`src/rtl/pll_pkg.sv`:
```
// Shared types and helpers for the sampled phase-frequency detector.
package pll_pkg;

    typedef enum logic [1:0] {
        PFD_IDLE,
        PFD_UP,
        PFD_DOWN,
        PFD_BOTH
    } pfd_state_t;

    // Largest positive value of a signed number of the given width
    function automatic int err_max(input int width);
        return (1 << (width - 1)) - 1;
    endfunction

    // Most negative value of a signed number of the given width
    function automatic int err_min(input int width);
        return -(1 << (width - 1));
    endfunction

endpackage

```
`src/rtl/sampled_phase_frequency_detector_edge_synchronizer.sv`:
```
// Synchronises one asynchronous clock input into the clk domain and flags
// its rising edges. The history flop is held at 1 until the reset zeros have
// been flushed out of the chain, so an input that was already high while in
// reset never looks like a fresh 0->1 transition.
module edge_synchronizer #(
    parameter int SYNC_STAGES = 2
) (
    input  logic clk,
    input  logic reset,
    input  logic async_in,
    output logic rise
);

    logic [SYNC_STAGES-1:0] sync_chain;
    logic [SYNC_STAGES-1:0] flush_chain;
    logic                   hist;

    // Synchronizer shift chain, flush tracker and history flop
    always_ff @(posedge clk) begin
        if (reset) begin
            sync_chain  <= '0;
            flush_chain <= '0;
            hist        <= 1'b1;
        end else begin
            sync_chain  <= (sync_chain << 1) | SYNC_STAGES'(async_in);
            flush_chain <= (flush_chain << 1) | SYNC_STAGES'(1'b1);
            hist        <= flush_chain[SYNC_STAGES-1] ? sync_chain[SYNC_STAGES-1] : 1'b1;
        end
    end

    assign rise = sync_chain[SYNC_STAGES-1] & ~hist;

endmodule

```
`src/rtl/sampled_phase_frequency_detector.sv`:
```
// Sampled phase-frequency detector: Moore FSM driving charge-pump UP/DOWN with
// a fixed overlap pulse, a saturating signed phase-error measurement and a
// lock detector counting consecutive in-window comparisons.
module sampled_phase_frequency_detector
    import pll_pkg::*;
#(
    parameter int SYNC_STAGES   = 2,
    parameter int MIN_ON_CYCLES = 1,
    parameter int ERR_WIDTH     = 8,
    parameter int LOCK_TOL      = 2,
    parameter int LOCK_COUNT    = 16
) (
    input  logic                        clk,
    input  logic                        reset,
    input  logic                        enable,
    input  logic                        input_reference_clock_digital,
    input  logic                        input_feedback_clock_digital,
    output logic                        output_up_digital,
    output logic                        output_down_digital,
    output logic signed [ERR_WIDTH-1:0] phase_error,
    output logic                        phase_error_valid,
    output logic                        lock
);

    localparam int RUN_WIDTH = $clog2(LOCK_COUNT + 1);
    localparam int OVL_WIDTH = $clog2(MIN_ON_CYCLES + 1);

    localparam logic signed [ERR_WIDTH-1:0] ERR_MAX  = ERR_WIDTH'(err_max(ERR_WIDTH));
    localparam logic signed [ERR_WIDTH-1:0] ERR_MIN  = ERR_WIDTH'(err_min(ERR_WIDTH));
    localparam logic        [RUN_WIDTH-1:0] RUN_FULL = RUN_WIDTH'(LOCK_COUNT);
    localparam logic        [OVL_WIDTH-1:0] OVL_LAST = OVL_WIDTH'(MIN_ON_CYCLES - 1);
    localparam logic        [ERR_WIDTH:0]   TOL_MAG  = (ERR_WIDTH + 1)'(LOCK_TOL);

    logic ref_rise;
    logic fb_rise;

    pfd_state_t state;
    pfd_state_t next_state;
    logic       enter_both;

    logic        [OVL_WIDTH-1:0] ovl_cnt;
    logic signed [ERR_WIDTH-1:0] acc;
    logic        [RUN_WIDTH-1:0] run_cnt;
    logic        [ERR_WIDTH:0]   pe_ext;
    logic        [ERR_WIDTH:0]   pe_mag;

    edge_synchronizer #(.SYNC_STAGES(SYNC_STAGES)) u_ref_sync (
        .clk      (clk),
        .reset    (reset),
        .async_in (input_reference_clock_digital),
        .rise     (ref_rise)
    );

    edge_synchronizer #(.SYNC_STAGES(SYNC_STAGES)) u_fb_sync (
        .clk      (clk),
        .reset    (reset),
        .async_in (input_feedback_clock_digital),
        .rise     (fb_rise)
    );

    // State register
    always_ff @(posedge clk) begin
        if (reset) begin
            state <= PFD_IDLE;
        end else begin
            state <= next_state;
        end
    end

    // Next-state logic; edges arriving in BOTH, or repeats of the leading edge, are dropped
    always_comb begin
        next_state = state;
        unique case (state)
            PFD_IDLE: begin
                if (ref_rise && fb_rise) begin
                    next_state = PFD_BOTH;
                end else if (ref_rise) begin
                    next_state = PFD_UP;
                end else if (fb_rise) begin
                    next_state = PFD_DOWN;
                end
            end
            PFD_UP: begin
                if (fb_rise) begin
                    next_state = PFD_BOTH;
                end
            end
            PFD_DOWN: begin
                if (ref_rise) begin
                    next_state = PFD_BOTH;
                end
            end
            PFD_BOTH: begin
                if (ovl_cnt == OVL_LAST) begin
                    next_state = PFD_IDLE;
                end
            end
        endcase
        if (!enable) begin
            next_state = PFD_IDLE;
        end
    end

    assign enter_both = (next_state == PFD_BOTH) && (state != PFD_BOTH);

    assign output_up_digital   = (state == PFD_UP)   || (state == PFD_BOTH);
    assign output_down_digital = (state == PFD_DOWN) || (state == PFD_BOTH);

    // Overlap counter, error accumulator and the registered comparison result
    always_ff @(posedge clk) begin
        if (reset) begin
            ovl_cnt           <= '0;
            acc               <= '0;
            phase_error       <= '0;
            phase_error_valid <= 1'b0;
        end else begin
            ovl_cnt           <= (state == PFD_BOTH && next_state == PFD_BOTH) ?
                                 ovl_cnt + 1'b1 : '0;
            phase_error_valid <= enter_both;
            if (!enable) begin
                acc <= '0;
            end else if (state == PFD_IDLE && next_state == PFD_UP) begin
                acc <= ERR_WIDTH'(1);
            end else if (state == PFD_IDLE && next_state == PFD_DOWN) begin
                acc <= -ERR_WIDTH'(1);
            end else if (state == PFD_IDLE && next_state == PFD_BOTH) begin
                acc <= '0;
            end else if (state == PFD_UP && next_state == PFD_UP) begin
                acc <= (acc == ERR_MAX) ? acc : acc + ERR_WIDTH'(1);
            end else if (state == PFD_DOWN && next_state == PFD_DOWN) begin
                acc <= (acc == ERR_MIN) ? acc : acc - ERR_WIDTH'(1);
            end
            if (enter_both) begin
                phase_error <= (state == PFD_IDLE) ? '0 : acc;
            end
        end
    end

    assign pe_ext = {phase_error[ERR_WIDTH-1], phase_error};
    assign pe_mag = pe_ext[ERR_WIDTH] ? (~pe_ext + 1'b1) : pe_ext;

    // Consecutive in-lock comparison counter
    always_ff @(posedge clk) begin
        if (reset) begin
            run_cnt <= '0;
        end else if (!enable) begin
            run_cnt <= '0;
        end else if (phase_error_valid) begin
            if (pe_mag <= TOL_MAG) begin
                if (run_cnt != RUN_FULL) begin
                    run_cnt <= run_cnt + 1'b1;
                end
            end else begin
                run_cnt <= '0;
            end
        end
    end

    assign lock = (run_cnt == RUN_FULL);

endmodule

```
`config.mk`:
```
export PLATFORM = ihp-sg13g2
export DESIGN_NAME = sampled_phase_frequency_detector
export DESIGN_NICKNAME = d
export VERILOG_FILES = /design/src/rtl/pll_pkg.sv /design/src/rtl/sampled_phase_frequency_detector_edge_synchronizer.sv /design/src/rtl/sampled_phase_frequency_detector.sv
export SDC_FILE = /design/constraint.sdc
export NUM_CORES = 1
export LEC_CHECK = 0
export ABC_AREA = 1
export BUFFER_PORTS_ARGS = -buffer_cell sg13g2_buf_4
export CORE_UTILIZATION = 63
export CTS_CLUSTER_DIAMETER = 120
export CTS_CLUSTER_SIZE = 7
export DETAILED_ROUTE_END_ITERATION = 10
export GPL_TIMING_DRIVEN = 0
export PLACE_DENSITY = 0.84
export SYNTH_ARGS = -nofsm -noshare
export SYNTH_HDL_FRONTEND = slang
export SYNTH_HIERARCHICAL = 1
export SYNTH_SLANG_ARGS = --single-unit
```
`constraint.sdc`:
```
create_clock -name clk -period 3.89 [get_ports clk]
set_input_delay 0.389 -clock clk [delete_from_list [all_inputs] [get_ports clk]]
set_output_delay 0.389 -clock clk [all_outputs]
set_load 0.1 [all_outputs]
```
# ---- After elaboration in Yosys (flattened, before gate mapping)
# Index checks and enable logic that the tools add are counted.
dict set report totals {
  mem_bits_ro 0
  mem_bits_rw 0
  n_memories 0
  in_bits 5
  register_bits 35
  latch_bits 0
}
dict set report classes {
  n_addsub 5
  div_mod_pow 0
  reduce_logical 21
  n_mux 21
  shifts 0
  eq_ne 16
  n_bitwise 11
  multipliers 0
  order_cmp 1
}
# operator n
set op_table {}
lappend op_table {{8-bit two-way mux} 7}
lappend op_table {{8-bit == test, second input constant} 2}
lappend op_table {{5-bit != test, second input constant} 3}
lappend op_table {{2-bit two-way mux} 7}
lappend op_table {{5-bit two-way mux} 2}
lappend op_table {{9-bit by 1-bit adder with 9-bit output, second input constant} 1}
lappend op_table {{9-bit by 2-bit <= comparator with 1-bit output, second input constant} 1}
lappend op_table {{9-bit two-way mux} 1}
lappend op_table {{9-bit NOT} 1}
lappend op_table {{8-bit by 2-bit adder with 8-bit output, second input constant} 1}
lappend op_table {{2-bit == test, second input constant} 4}
lappend op_table {{1-bit logical AND} 8}
lappend op_table {{4-bit != test, second input constant} 2}
lappend op_table {{2-bit one-hot mux with 4 select lines} 1}
lappend op_table {{2-bit OR reduction} 4}
lappend op_table {{8-bit by 2-bit subtractor with 8-bit output, second input constant} 1}
lappend op_table {{1-bit NOT} 6}
lappend op_table {{3-bit AND reduction} 2}
lappend op_table {{5-bit by 1-bit adder with 5-bit output, second input constant} 1}
lappend op_table {{5-bit == test, second input constant} 1}
lappend op_table {{5-bit nonzero test} 1}
lappend op_table {{2-bit by 1-bit == test with 1-bit output, second input constant} 2}
lappend op_table {{2-bit by 1-bit OR with 2-bit output} 2}
lappend op_table {{4-bit nonzero test} 1}
lappend op_table {{other kinds (9)} 13}

# ---- Logic depth before layout (Yosys ltp)
dict set report depth {
  ltp_word 14
  ltp_mapped 18
  ltp_nobuf 17
}

# ---- By module
# The synthesis kept the hierarchy.
# module area_each_um2 instances cells_each seq_area_each_um2
set modules_own_cells {}
lappend modules_own_cells {sampled_phase_frequency_detector 2708.9 1 196 1224.7}
lappend modules_own_cells {edge_synchronizer 313.9 2 13 244.9}

# ---- Worst setup path after synthesis
# No wires, ideal clock.
dict set report synth_path {
  path_type {flip-flop to flip-flop}
  from {register run_cnt[0]}
  to {register run_cnt[0]}
  t_arrival_ps 2117
  slack_ps 1650
  setup_ps 122
  path_stages_with_launch 9
  synth_period_minus_slack_ps 2240
  required_time_ps 3768
  cell_sequence {dfrbpq_1 nor2_1 inv_1 nor4_1 nand2_1 nand2_1 inv_1 a21oi_1 nor2b_1}
}
dict set report synth_via {
  elab_chain_cells 3
}
# item line
set synth_lines {}
lappend synth_lines {{start: declaration} sampled_phase_frequency_detector.sv:43} ;# logic [RUN_WIDTH-1:0] run_cnt;
lappend synth_lines {{start signal: assignment} sampled_phase_frequency_detector.sv:151} ;# run_cnt <= run_cnt + 1'b1;
lappend synth_lines {{5-bit by 1-bit adder with 5-bit output or 5-bit != test (tied branches)} {sampled_phase_frequency_detector.sv:151, sampled_phase_frequency_detector.sv:150}}
lappend synth_lines {{5-bit two-way mux or 2-bit by 1-bit != test with 1-bit output (tied branches)} --}
lappend synth_lines {{5-bit two-way mux or 2-bit AND reduction (tied branches)} --}
# Several ways; a longest one is shown, not always the timed one. The select of a mux whose other input is x is not followed.
# A chain may end at the register's enable or synchronous reset.

# ---- Worst setup path after layout
dict set report layout_path {
  from {register state[0]}
  to {register acc[7]}
}
dict set report layout_via {
  elab_chain_cells 10
}
# item line
set layout_lines {}
lappend layout_lines {{start: declaration} sampled_phase_frequency_detector.sv:37} ;# pfd_state_t state;
lappend layout_lines {{start signal: assignment} sampled_phase_frequency_detector.sv:66} ;# state <= next_state;
lappend layout_lines {{2-bit two-way mux} sampled_phase_frequency_detector.sv:79} ;# end else if (fb_rise) begin
lappend layout_lines {{2-bit two-way mux} sampled_phase_frequency_detector.sv:77} ;# end else if (ref_rise) begin
lappend layout_lines {{2-bit two-way mux} sampled_phase_frequency_detector.sv:75} ;# if (ref_rise && fb_rise) begin
lappend layout_lines {{2-bit one-hot mux with 4 select lines} sampled_phase_frequency_detector.sv:73} ;# unique case (state)
lappend layout_lines {{2-bit two-way mux} sampled_phase_frequency_detector.sv:99} ;# if (!enable) begin
lappend layout_lines {{2-bit by 1-bit == test with 1-bit output} {sampled_phase_frequency_detector.sv:122, sampled_phase_frequency_detector.sv:128}}
lappend layout_lines {{1-bit logical AND} sampled_phase_frequency_detector.sv:128} ;# end else if (state == PFD_UP && next_state == PFD_UP) begin
lappend layout_lines {{8-bit two-way mux} sampled_phase_frequency_detector.sv:128}
lappend layout_lines {{8-bit two-way mux} sampled_phase_frequency_detector.sv:126} ;# end else if (state == PFD_IDLE && next_state == PFD_BOTH) begin
lappend layout_lines {{8-bit two-way mux} sampled_phase_frequency_detector.sv:124} ;# end else if (state == PFD_IDLE && next_state == PFD_DOWN) begin
lappend layout_lines {{end signal: assignment} sampled_phase_frequency_detector.sv:125} ;# acc <= -ERR_WIDTH'(1);
lappend layout_lines {{end signal: assignment} sampled_phase_frequency_detector.sv:129} ;# acc <= (acc == ERR_MAX) ? acc : acc + ERR_WIDTH'(1);
lappend layout_lines {{end signal: assignment} sampled_phase_frequency_detector.sv:131} ;# acc <= (acc == ERR_MIN) ? acc : acc - ERR_WIDTH'(1);
lappend layout_lines {{end: declaration} sampled_phase_frequency_detector.sv:42} ;# logic signed [ERR_WIDTH-1:0] acc;
# Several ways; a longest one is shown, not always the timed one.

==> out/results.ini <==
[outcome]
status=complete, no violations

[yosys]
netlist_area_um2=3337
synth-main-ff-cell=dfrbpq_1
synth_top_area_share_pct=51.39
ys_seq_elements=35
yosysTopAreaCell=dfrbpq_1
synth-seq-area-share_pct=51.39
synthTopCellsByArea=dfrbpq_1, o21ai_1, a21oi_1
ys.warnings.count=5
netlist_instances=222
ys_types=28
avgSynthCellArea_um2=15.03

[timing]
grt_setup_unrepaired=false
tns_ns=0
finClkSkew_ns=0.004544
period_needed_ns=1.836
final.setup.worst_slack_ns=2.054
hold_violations=0
fmax_mhz=544.5
hold_ws_ns=0.2593
slew_headroom_pct=86.64
fanout_violations=0
finalMaxSlewViolations=0
worstMarginPinSlew_ns=0.3349
fin_crit_sh_pct=47.21
finalSetupViolations=0

[finish]
final_cells=290
nets=292
drive_above_1_share_pct=14.48
area_growth_pct=19.96
post-route-util_pct=81.16
diodes=0
finalInstanceArea_um2=4003

[power]
total_power_mw=0.6872
cell_internal_pwr_mw=0.5841
seqPwrFrac_pct=71.3
vdd_drop_max_uv=2070
powerDensity_nw_per_um2=171.7
leakage_nw=77.55
p_sw_share_pct=14.99
switchingPower_mw=0.1030
combPwrFrac_pct=3.0
pwr-share-clk_pct=25.7

[worst_setup_path]
criticalPathCategory=register to register
start_kind=register
path_max_fanout=8
cp.required_ns=3.99
cp.arrival_ns=1.94
end_kind=register

[clock_network]
cts_tree=done
cts-resized-gates=0
ctsHoldBuffers=0
cts_buffers=9
htreeDepth=3
clk_latency_ns=0.22
cts.sinks=35
cts_buffer_depth=2
clockRootBuffer=buf_4
clk_pin_slew_ns=0.04
postCtsSetupBuffers=0

[route]
wl_per_cell_um=18.76
drtIter0Drc=114
route.detailed.drc=0
wl_um=5439
drt_pass1_iterations=4
vias=1613
vias_per_cell=5.562
antenna_left=0

[floorplan]
dieArea_um2=11620
die_w_um=107.8
start_util_pct=67.66
placementRows=18
nWellTaps=0
coreArea_um2=4932
ios=17
chipHeight_um=107.8

[global_routing]
grt_pass1_wl_um=9050
grt_pass1_vias=1573
antenna_found_initial=0
grt-ovfl-total=0
grt_usage_pct=7.358
grt_max_degree=9

[placed_design]
gp_congestion=0.4545
port_buffers=16
pre_cts_ws_ns=1.979
dpl-instance-area_um2=3845
hpwl_um=4105
dp_cells=276

[worst_hold_path]
hp-class=register to register

[job]
drv_cap=0

==> power by group through the flow <==
stage | combinational [mW] | clock (mW) | sequential, mW
after global placement | 0.0187 | 0 | 0.496
after global routing | 0.0237 | 0.195 | 0.490
after CTS | 0.0199 | 0.179 | 0.490
final | 0.0208 | 0.176 | 0.490
after detailed placement | 0.0198 | 0 | 0.496
after floorplan | 0.0130 | 0 | 0.495
==> synth_stat cells, types with 2 or more instances <==
master and count:
nand2b_1 6, a21oi_1 21, nor2_1 15, inv_1 28
inv_2 3, nand2_2 6, xor2_1 2, nor4_1 3
tiehi 3, nand2_1 19, xnor2_1 3, nand4_1 6
o21ai_1 29, nor2b_1 7, dfrbpq_1 35, nor3_1 3
inv_4 2, nor2_2 3, nand3_1 19
==> logic make-up (layout without fill, tap and decap cells) <==
group,Yosys count,in the layout,share of synthesized area [%]
DFF,35,35,51.39
buffers and inverters,34,70,6.580
xor gates and xnor gates,5,5,2.175
AOI/OAI and AO/OA,54,54,15.17
other,4,36,0.8700
and+or+nand+nor,90,90,23.82
==> final cells by class <==
type	count	area (um2)
Clock inverter	5	27.22
Fill cell	222	929.0
Sequential cell	35	1715
Timing Repair Buffer	22	275.8
Inverter	33	196.0
Buffer	1	23.59
Multi-Input combinational cell	149	1373
Clock buffer	9	130.6
Tie cell	36	261.3
==> worst max-delay path, cell delays in order (launching register included) <==
cell      delay (ns)
dfrbpq_1        0.27
inv_2           0.06
nand2_2         0.05
nor2b_2         0.13
nand3_1         0.18
buf_8           0.13
buf_1           0.16
xor2_1          0.21
nand3_1         0.14
nand2_2         0.06
nand3_1         0.11
nand3_1         0.07
nand3_1         0.08
a21oi_1         0.07
==> final timing paths <==
path | start | to | slack, ns | depth (start not counted)
worst min-delay path | u_fb_sync/sync_chain[0] | u_fb_sync/sync_chain[1] | 0.26 | 1
worst max-delay path | state[0] | acc[7] | 2.05 | 13
worst min register to register | u_fb_sync/sync_chain[0] | u_fb_sync/sync_chain[1] | 0.26 | 1
worst max register to register | state[0] | acc[7] | 2.05 | 13
==> state kept, by name (all words and copies together), names as in the netlist <==
register and cells:
u_fb_sync/flush_chain 2, phase_error 8, acc 8, u_fb_sync/sync_chain 2
u_ref_sync/hist 1, u_ref_sync/sync_chain 2, run_cnt 5, state 2
ovl_cnt 1, u_ref_sync/flush_chain 2, u_fb_sync/hist 1, phase_error_valid 1
==> metal layers <==
metal / GRT usage [%] / routed length (um)
Metal2: 19.61 / 2913
Metal3: 10.50 / 2246
Metal4: 0.5083 / 280
Metal5: 0 / 0
==> placed cells by master (no fill, tap or decap), types with 2 or more instances in the layout <==
| cell type | netlist | final |
|---|---|---|
| nor2_2 | 3 | 3 |
| nand3_1 | 19 | 19 |
| tiehi | 3 | 35 |
| inv_4 | 2 | 2 |
| buf_4 | 0 | 25 |
| nand2b_1 | 6 | 6 |
| nand2_1 | 19 | 19 |
| dfrbpq_1 | 35 | 35 |
| nand4_1 | 6 | 6 |
| nand2_2 | 6 | 6 |
| nor4_1 | 3 | 3 |
| xnor2_1 | 3 | 3 |
| o21ai_1 | 29 | 29 |
| nor2_1 | 15 | 15 |
| a21oi_1 | 21 | 21 |
| inv_1 | 28 | 33 |
| xor2_1 | 2 | 2 |
| nor2b_1 | 7 | 7 |
| inv_2 | 3 | 3 |
| nor3_1 | 3 | 3 |
| buf_1 | 0 | 6 |
(Power assumes the default switching activity.)
